## src/rtl/seq_multiplier_if.sv

```systemverilog
// Handshake and result bundle between the ALU control FSM and the shift-add multiplier.
interface seq_multiplier_if #(
  parameter int WIDTH = 32
);
  logic             start;
  logic             is_signed;
  logic [WIDTH-1:0] a;
  logic [WIDTH-1:0] b;
  logic             busy;
  logic             done;
  logic [WIDTH-1:0] prod_hi;
  logic [WIDTH-1:0] prod_lo;

  modport master (
    output start, is_signed, a, b,
    input  busy, done, prod_hi, prod_lo
  );

  modport slave (
    input  start, is_signed, a, b,
    output busy, done, prod_hi, prod_lo
  );
endinterface

```

## src/rtl/seq_multiplier.sv

```systemverilog
// Multi-cycle shift-add multiplier: sign-magnitude operands, one multiplier bit per clock,
// sign applied to the full 2*WIDTH-bit accumulator on the way out.
module seq_multiplier #(
  parameter int WIDTH = 32
) (
  input  logic            clk,
  input  logic            rst,
  seq_multiplier_if.slave bus
);

  localparam int PW = 2 * WIDTH;
  localparam int IW = $clog2(WIDTH);
  localparam int CW = $clog2(WIDTH + 1);

  typedef enum logic [1:0] {IDLE, RUN, DONE} state_t;

  state_t           state;
  logic [WIDTH-1:0] mag_a;
  logic [WIDTH-1:0] mag_b;
  logic             neg;
  logic [PW-1:0]    acc;
  logic [CW-1:0]    cnt;
  logic             busy_r;
  logic             done_r;
  logic [PW-1:0]    prod_r;

  // -2^(WIDTH-1) negates to itself, which read as unsigned is the correct magnitude.
  function automatic logic [WIDTH-1:0] magnitude(input logic [WIDTH-1:0] v, input logic sgn);
    if (sgn && v[WIDTH-1])
      return ~v + WIDTH'(1);
    return v;
  endfunction

  function automatic logic [PW-1:0] apply_sign(input logic [PW-1:0] v, input logic n);
    if (n)
      return ~v + PW'(1);
    return v;
  endfunction

  always_ff @(posedge clk or posedge rst) begin
    if (rst) begin
      state  <= IDLE;
      mag_a  <= '0;
      mag_b  <= '0;
      neg    <= 1'b0;
      acc    <= '0;
      cnt    <= '0;
      busy_r <= 1'b0;
      done_r <= 1'b0;
      prod_r <= '0;
    end else begin
      case (state)
        IDLE, DONE: begin
          done_r <= 1'b0;
          if (bus.start) begin
            mag_a  <= magnitude(bus.a, bus.is_signed);
            mag_b  <= magnitude(bus.b, bus.is_signed);
            neg    <= bus.is_signed & (bus.a[WIDTH-1] ^ bus.b[WIDTH-1]);
            acc    <= '0;
            cnt    <= '0;
            busy_r <= 1'b1;
            state  <= RUN;
          end else begin
            busy_r <= 1'b0;
            state  <= IDLE;
          end
        end
        RUN: begin
          // cnt sweeps 0..WIDTH-1 adding partial products; the extra pass at WIDTH publishes.
          if (cnt == CW'(WIDTH)) begin
            prod_r <= apply_sign(acc, neg);
            busy_r <= 1'b0;
            done_r <= 1'b1;
            state  <= DONE;
          end else begin
            if (mag_b[cnt[IW-1:0]])
              acc <= acc + ({{WIDTH{1'b0}}, mag_a} << cnt);
            cnt <= cnt + CW'(1);
          end
        end
        default: begin
          busy_r <= 1'b0;
          done_r <= 1'b0;
          state  <= IDLE;
        end
      endcase
    end
  end

  assign bus.busy    = busy_r;
  assign bus.done    = done_r;
  assign bus.prod_hi = prod_r[PW-1:WIDTH];
  assign bus.prod_lo = prod_r[WIDTH-1:0];

endmodule

```

## src/flat_wrapper.sv

```systemverilog
// flat-port wrapper written by rule: the top's interface ports become plain ports
module seq_multiplier_flat 
#(
  parameter int WIDTH = 32
)
  (clk, rst, bus_start, bus_is_signed, bus_a, bus_b, bus_busy, bus_done, bus_prod_hi, bus_prod_lo);
  seq_multiplier_if #(.WIDTH(WIDTH)) bus_i ();
  input  logic clk;
  input  logic rst;
  input wire logic [$bits(bus_i.start)-1:0] bus_start;
  input wire logic [$bits(bus_i.is_signed)-1:0] bus_is_signed;
  input wire logic [$bits(bus_i.a)-1:0] bus_a;
  input wire logic [$bits(bus_i.b)-1:0] bus_b;
  output wire logic [$bits(bus_i.busy)-1:0] bus_busy;
  output wire logic [$bits(bus_i.done)-1:0] bus_done;
  output wire logic [$bits(bus_i.prod_hi)-1:0] bus_prod_hi;
  output wire logic [$bits(bus_i.prod_lo)-1:0] bus_prod_lo;
  assign bus_i.start = bus_start;
  assign bus_i.is_signed = bus_is_signed;
  assign bus_i.a = bus_a;
  assign bus_i.b = bus_b;
  assign bus_busy = bus_i.busy;
  assign bus_done = bus_i.done;
  assign bus_prod_hi = bus_i.prod_hi;
  assign bus_prod_lo = bus_i.prod_lo;
  seq_multiplier #(.WIDTH(WIDTH)) u_core (.clk(clk), .rst(rst), .bus(bus_i));
endmodule
```

## config.mk

```make
export PLATFORM = asap7
export DESIGN_NAME = seq_multiplier_flat
export DESIGN_NICKNAME = d
export VERILOG_FILES = /design/src/rtl/seq_multiplier_if.sv /design/src/rtl/seq_multiplier.sv /design/src/flat_wrapper.sv
export SDC_FILE = /design/constraint.sdc
export NUM_CORES = 1
export LEC_CHECK = 0
export BUFFER_PORTS_ARGS = -buffer_cell BUFx4_ASAP7_75t_R
export CORE_UTILIZATION = 40
export CORNER = TC
export CTS_CLUSTER_DIAMETER = 20
export DETAILED_ROUTE_END_ITERATION = 10
export GPL_ROUTABILITY_DRIVEN = 0
export SLEW_MARGIN = 20
export SYNTH_ARGS = -nofsm -noshare
export SYNTH_HDL_FRONTEND = slang
export SYNTH_SLANG_ARGS = --single-unit
```

## constraint.sdc

```tcl
# times in ps, capacitances in fF
create_clock -name clk -period 1750 [get_ports clk]
set_input_delay 175 -clock clk [delete_from_list [all_inputs] [get_ports clk]]
set_output_delay 175 -clock clk [all_outputs]
set_load 1 [all_outputs]
```

**Word-level counts from Yosys, hierarchy flattened**

Cells that the tools add are included.

- Input port bits: 68
- Memory bits (writable): 0
- Flip-flop bits (word level): 203
- Memories kept: 0
- Bits in latches: 0
- ROM bits: 0
- Output and inout port bits: 66

- Shift operators: 1
- Add/subtract/negate cells: 5
- Div/mod/pow operators: 0
- Magnitude comparators: 1
- Multiplexer cells: 32
- Reduce and logical (&&, ||, !) cells: 9
- Bitwise operators: 5
- Equality and inequality tests: 7
- Multiply operators: 0

Operators with widths:

| cell | number |
|---|---|
| 64-bit 2-to-1 mux | 5 |
| 32-bit 2-to-1 mux | 4 |
| 64-bit case mux with 2 select lines | 1 |
| 32-bit by 1-bit adder with 32-bit output, second input constant | 2 |
| 64-bit by 1-bit adder with 64-bit output, second input constant | 1 |
| 64-bit adder | 1 |
| 32-bit NOT | 2 |
| 64-bit NOT | 1 |
| 32-bit by 6-bit left shift with 64-bit output | 1 |
| 1-bit 2-to-1 mux | 15 |
| 6-bit 2-to-1 mux | 2 |
| 6-bit case mux with 2 select lines | 1 |
| 6-bit by 1-bit adder with 6-bit output, second input constant | 1 |
| 6-bit == test, second input constant | 1 |
| 5-bit by 6-bit < comparator with 1-bit output, second input constant | 1 |
| 1-bit binary-select mux with 5-bit select | 1 |
| 2-bit by 1-bit != test with 1-bit output, second input constant | 2 |
| 2-bit != test, second input constant | 2 |
| 2-bit case mux with 2 select lines | 1 |
| 2-bit AND reduction | 2 |
| 4-bit AND reduction | 1 |
| 3-bit AND reduction | 1 |
| 2-bit by 1-bit == test with 1-bit output, second input constant | 1 |
| 2-bit == test, second input constant | 1 |
| 8 further kinds | 9 |

**Depth between registers and ports, before layout**

Gate-level depths: netlist (run 1).

- Depth in word-level cells: 5
- Mapped depth: 22

**Least setup slack after synthesis (run 1)**

Ideal clock, no wire load.

- Kind: input -> register
- Start: in bus_b[4]
- End: reg u_core.mag_b[31]
- Cell stages on the path: 15
- Data required time: 1,730.8 ps
- Path slack: 986.0 ps
- Arrival: 744.9 ps
- Library setup time: 19.2 ps
- Buffers on the path: 0
- Path through: OR5x1 -> OR4x1 -> OR3x1 -> OR5x1 -> OR5x1 -> OR4x1 -> OR3x1 -> OR2x2 -> OR3x1 -> OR3x1 -> OR2x2 -> OR3x1 -> NAND2x1 -> AND3x1 -> AO21x1

- Longest elaborated chain between the ends: 4

RTL lines:

| item | RTL line | RTL |
|---|---|---|
| start: declaration | flat_wrapper.sv:13 | `input wire logic [$bits(bus_i.b)-1:0] bus_b;` |
| 32-bit NOT | seq_multiplier.sv:30 | `return ~v + WIDTH'(1);` |
| 32-bit by 1-bit adder with 32-bit output | seq_multiplier.sv:30 |  |
| 32-bit 2-to-1 mux | seq_multiplier.sv:29 | `if (sgn && v[WIDTH-1])` |
| 32-bit 2-to-1 mux | seq_multiplier.sv:31 | `return v;` |
| end signal: assignment | seq_multiplier.sv:57 | `mag_b <= magnitude(bus.b, bus.is_signed);` |
| end: declaration | seq_multiplier.sv:19 | `logic [WIDTH-1:0] mag_b;` |

No other way between the ends. The select of a mux whose other input is x is not followed.
A chain may end at the register's enable or synchronous reset.

**Worst setup path in the final report (run 1)**

- Start: reg u_core.cnt[3]
- End: reg u_core.acc[53]

- Longest elaborated chain between the ends: 5
- Elaborated cells between the ends (all ways): 11
- Classes of those cells: add/sub: 1; eq/ne: 3; shift: 1; mux: 5; reduce/logical: 1

RTL lines:

| item | RTL line | RTL |
|---|---|---|
| start: declaration | seq_multiplier.sv:22 | `logic [CW-1:0] cnt;` |
| start signal: assignment | seq_multiplier.sv:78 | `cnt <= cnt + CW'(1);` |
| 32-bit by 6-bit left shift with 64-bit output | seq_multiplier.sv:77 | `acc <= acc + ({{WIDTH{1'b0}}, mag_a} << cnt);` |
| 64-bit adder | seq_multiplier.sv:77 |  |
| 64-bit 2-to-1 mux | seq_multiplier.sv:76 | `if (mag_b[cnt[IW-1:0]])` |
| 64-bit 2-to-1 mux | seq_multiplier.sv:70 | `if (cnt == CW'(WIDTH)) begin` |
| 64-bit case mux with 2 select lines | seq_multiplier.sv:52 | `case (state)` |
| end signal: assignment | seq_multiplier.sv:77 |  |
| end: declaration | seq_multiplier.sv:21 | `logic [PW-1:0] acc;` |

Several ways; a longest one is shown, not always the timed one. The select of a mux whose other input is x is not followed.

==> impl_results.md, run 1 <==
- Outcome: completed
- IO Pins: between 100 and 150
- Slew HR: 0.276
- Mapped Cells: ~2.6k
- Share of the synthesized area in the top cell type: 0.237
- Setup TNS: 0 ps
- Most used DFF post-synth: DFFASRHQNx1
- Gr usage total: 0.114
- Seq/Total Area, Yosys: 0.237
- CTS Sinks: ~200
- Global-route wire length before repair: between 10000 and 15000 um
- Via count: around 27k
- M3 Use GR: 0.216
- Die height: between 30 and 40 um
- Worst-path fanout max: 42
- Pin slew with the least headroom to its limit: between 200 and 250 ps
- Starting DRT DRC Count: ~860
- Slowest CP cell: INVx1
- Total grt overflow: 0
- Antenna Cells: 0
- CTS resizes: 0
- Worst min path class: reg -> reg
- Footprint of the multi-input gates: 225 um^2
- Initial Util: 0.405
- Pin count of the biggest net entering global routing: 139
- Most common cell in the netlist: AO21x1
- Flip-flop and latch count after synthesis: roughly 200
- Ranking of synthesized cells by instance count: AO21x1 (239), OA21x2 (226), DFFASRHQNx1 (201), INVx1 (200), AND2x2 (194)
- M4 Track Usage GR: 0.0305
- CTS Buffer Depth: 3
- Number of fill cells: just over 4k
- Die Area: 923 um^2
- Area Growth Syn to Fin: 8.28%
- Crit end category: register
- First-pass iteration count of the detailed router: 4
- Arr. time, crit path: just under 900 ps
- Final hold vios: 0
- Postcts setup bufs: 0
- Max Clk Rate: 1.21 GHz
- Cell Rows: around 100
- Via/cell ratio: 8.64
- Synth warnings: 1
- Number of buffers inserted by port buffering: ~130
- Clock Skews: 10.4 ps
- CP top delay family: compound AO/OA/AOI/OAI gates
- Register area: between 70 and 80 um^2
- CTS clk-pin slew, worst paths: 16 ps
- Routed wire length: approximately 9100 um
- M2 global-route usage: 0.294
- Critical Path Start Type: register
- Final period util: 0.473
- Worst Setup Path Type: reg -> reg
- Req. time, crit path: between 1500 and 2000 ps
- Async SR Flop Fraction: 1.00
- Die width: 30.4 um
- Post-CTS Hold Fix Bufs: 0
- Tmin final: between 800 and 900 ps
- CP Buf/Inv Count: 3
- RSZ-0062 raised after global routing: false
- H-tree Lvls: 1
- Core Area: between 700 and 800 um^2
- DR WL/cell: just under 3 um
- CP Cell Sequence: BUFx3, INVx1, BUFx3, AND2x2, AO22x1, OA33x2, AO22x1, XNOR2x2, AND3x1, NAND3x1, OR5x1, OA211x2, AOI21x1, NOR2x1, XOR2x2, AND3x1, AO21x1
- Yosys top cell by area: DFFASRHQNx1
- CTS tree: built
- # Max-Cap Violations: 0
- Mapped cell area: ~320 um^2
- Setup Viol. Count Final: 0
- Num CTS Buffers: 14
- Vias in the first global route: between 20k and 25k
- Post-DP HPWL: a little over 7000 um
- Layout cell share with drive strength beyond 1: 0.373
- Final nets: between 2k and 3k
- Post-route ant nets: 0
- Synth top area cells: DFFASRHQNx1 (24%), OA21x2 (7.2%), XNOR2x2 (7.0%), AO21x1 (6.5%), AND2x2 (5.3%)
- Most Crowded Layer GR: M2
- Largest stage delay on the critical path: between 80 and 90 ps
- Avg Inst Size Synth: roughly 0.12 um^2
- Skew-Pair Late Insertion Delay: a little under 90 ps
- Synth cell types: 43
- Slew Limit Fails: 0
- DR DRC count: 0
- CTS root buffer: BUFx8
-- area by class of cell --
type / instances / area share
Timing Repair Buffer: 158 / 0.0474
Sequential cell: 201 / 0.218
Clock buffer: 20 / 0.0148
Inverter: 200 / 0.0253
Clock inverter: 3 / 0.00151
Tie cell: 201 / 0.0252
Tap cell: 261 / 0.0218
Multi-Input combinational cell: 2049 / 0.645
-- logic make-up after synthesis --
family / synth area share
AOI/OAI and AO/OA: 0.324
xor gates and xnor gates: 0.101
adders and majority gates: 0.0153
buffers and inverters: 0.0644
DFF: 0.237
other: 0.000136
and+or+nand+nor: 0.259
-- cell usage in the layout (no fill, tap or decap), drive strengths merged, types with 140 or more instances in the layout --
cell and count:
AO21 239, OA21 226, INV 202, DFFASRHQN 201, TIEHI 201, AND2 194, NAND2 188, AND3 185
BUF 178, XNOR2 140
-- stage by stage --
stage / area [um^2] / worst slack [ps] / utilization / instances / hold slack (ps)
2_1_floorplan: 331 / 986 / - / 2814 / 60.0
3_3_place_gp: 342 / 928 / 0.431 / 3068 / 68.5
3_5_place_dp: 342 / 925 / 0.431 / 3068 / 68.3
4_1_cts: 348 / 940 / 0.438 / 3091 / 67.9
5_1_grt: 349 / 909 / 0.439 / 3093 / 70.6
6_report: 349 / 923 / 0.439 / 3093 / 68.6
-- layer usage --
layer / up-vias / share of wire / wire length [um]
M2: 14877 / 0.41 / 3700
M5: 20 / 0.019 / 177
M3: 1999 / 0.45 / 4120
M6: 10 / 0.00077 / 7
M1: 9630 / - / -
M7: - / 0.0026 / 24
M4: 192 / 0.12 / 1050
-- flip-flops by register name (all words and copies together), names as in the netlist --
signal and flops:
u_core.mag_b 32, u_core.bus.done 1, u_core.acc 64, u_core.prod_r 64, u_core.neg 1, u_core.state 1
u_core.cnt 6, u_core.mag_a 32
-- final timing paths --
path / start / depth (start not counted) / slack, ps / end
max: u_core.cnt[3] / 17 / 923 / u_core.acc[53]
min: u_core.acc[9] / 1 / 69 / u_core.acc[9]
max reg2reg: u_core.cnt[3] / 17 / 923 / u_core.acc[53]
min reg2reg: u_core.acc[9] / 1 / 69 / u_core.acc[9]
max in group asynchronous: rst / 4 / 1399 / u_core.acc[56]
min in group asynchronous: rst / 2 / 112 / u_core.prod_r[2]
Power of run 1 is left out: the tool's default activity adds up to more than one toggle a clock period on the data nets, which glitch-free logic cannot reach.
==> run 2: changes to the inputs <==
Clock period 1750 ps to 772 ps, I/O delays scaled along.
==> impl_results.md, run 2 (same netlist as run 1, synthesis figures left out) <==
- Slew Limit Fails: 0
- Final hold vios: 0
- M2 WL: between 3000 and 4000 um
- Arr. time, crit path: 786 ps
- Largest stage delay on the critical path: 73 ps
- Setup TNS: 0 ps
- CP Cell Sequence: BUFx24, NAND2x1, OA211x2, OR3x1, AO33x2, AO22x1, XNOR2x2, AND5x1, AND5x1, AO221x1, AO21x1, AO21x1, AO221x1, XNOR2x2, OAI21x1, AO21x1
- Final nets: 2901
- Setup Viol. Count Final: 0
- Slew HR: 0.259
- Via count: around 27k
- CTS clk-pin slew, worst paths: between 15 and 20 ps
- Antenna Cells: 0
- CP dominant cell by count: AO21x1
- Worst min path class: in -> async
- Clock Skews: around 8.1 ps
- Final period util: 0.933
- Vias in the first global route: 22.8k
- CTS Buffer Depth: 3
- CP top delay family: compound AO/OA/AOI/OAI gates
- Area Growth Syn to Fin: 8.52%
- Worst-path fanout max: 123
- Routed wl M4: between 1000 and 1500 um
- Gr usage total: 0.113
- Slowest CP cell: DFFASRHQNx1
- Starting DRT DRC Count: between 800 and 900
- H-tree Lvls: 1
- Die Area: just over 900 um^2
- First-pass iteration count of the detailed router: 4
- Post-route ant nets: 0
- DR DRC count: 0
- Most frequent cells in the layout: AO21x1 (239), OA21x2 (226), DFFASRHQNx1 (201), TIEHIx1 (201), INVx1 (198)
- Pin count of the biggest net entering global routing: 124
- CP Buf/Inv Count: 1
- Critical Path Start Type: register
- Crit end category: register
- Routed wire length: approximately 9100 um
- CTS Sinks: ~200
- Commonest non-fill, non-tap cell in the layout: AO21x1
- Cell Rows: 104
- Max Clk Rate: approximately 1.4 GHz
- DR WL M3: 4120 um
- Largest regs: u_core.acc: 64 flops, u_core.prod_r: 64 flops
- DR WL/cell: roughly 2.9 um
- Req. time, crit path: between 800 and 900 ps
- Die height: 30.4 um
- CTS resizes: 0
- Via/cell ratio: 8.64
- CTS tree: built
- Initial Util: 0.405
- Global-route wire length before repair: ~13000 um
- Die width: roughly 30 um
- Post-DP HPWL: 7070 um
- Core Area: 795 um^2
- Post-CTS Hold Fix Bufs: 0
- CTS root buffer: BUFx8
- Pin slew with the least headroom to its limit: 237 ps
- Worst Setup Path Type: reg -> reg
- Skew-Pair Late Insertion Delay: ~88 ps
- Total grt overflow: 0
- Postcts setup bufs: 0
- RSZ-0062 raised after global routing: false
- # Max-Cap Violations: 0
- Number of buffers inserted by port buffering: around 130
- Number of fill cells: slightly above 4k
- Outcome: completed
- Num CTS Buffers: 14
- Tmin final: around 720 ps
- Layout cell share with drive strength beyond 1: 0.374
- IO Pins: 134
[run 2: path summary, 6_finish.rpt]
path,from,endpoint,slack (ps),depth (start not counted)
worst max-delay path,u_core.cnt[1],u_core.acc[59],51,16
worst min-delay path,rst,u_core.prod_r[8],17,2
worst max register to register,u_core.cnt[1],u_core.acc[59],51,16
worst min register to register,u_core.mag_b[28],u_core.mag_b[28],69,1
max in group asynchronous,rst,u_core.acc[63],574,4
min in group clk,bus_b[0],u_core.mag_b[0],23,2
[run 2: metrics by stage]
stage	instance area, um^2	hold WS (ps)	util	cells	worst slack (ps)
2_1_floorplan	331	60.0	-	2814	73.4
3_3_place_gp	344	69.3	0.432	3074	47.7
3_5_place_dp	344	69.4	0.432	3074	47.1
4_1_cts	349	16.4	0.439	3098	58.9
5_1_grt	349	17.6	0.440	3101	35.6
6_report	349	17.0	0.440	3101	51.4
[run 2: area by class of cell]
| cell class | instances | area (um^2) | area share |
|---|---|---|---|
| Sequential cell | 201 | 76.2 | 0.218 |
| Tie cell | 201 | 8.79 | 0.0252 |
| Inverter | 200 | 8.81 | 0.0252 |
| Multi-Input combinational cell | 2049 | 225 | 0.644 |
| Timing Repair Buffer | 165 | 17.8 | 0.0510 |
| Tap cell | 261 | 7.61 | 0.0218 |
| Clock buffer | 18 | 4.59 | 0.0131 |
| Clock inverter | 6 | 0.569 | 0.00163 |
[run 2: worst reg2reg max path: cells and delay by family, from the launching register on]
kind	cells	stage delay, ps
flip-flops	1	73
AO/OA/AOI/OAI	9	289
buffers and inverters	1	43
XOR/XNOR	2	85
AND/OR/NAND/NOR	4	211
[run 2: per-layer routing]
layer  vias to the layer above  track usage  share of wire
M1                        9645            -              -
M2                       15024        0.291           0.41
M3                        1929        0.214           0.45
M4                         174       0.0284           0.11
M5                           6       0.0208          0.027
M6                           2    0.0000672        0.00077
M7                           -      0.00114         0.0011
Power of run 2 is left out for the same reason.
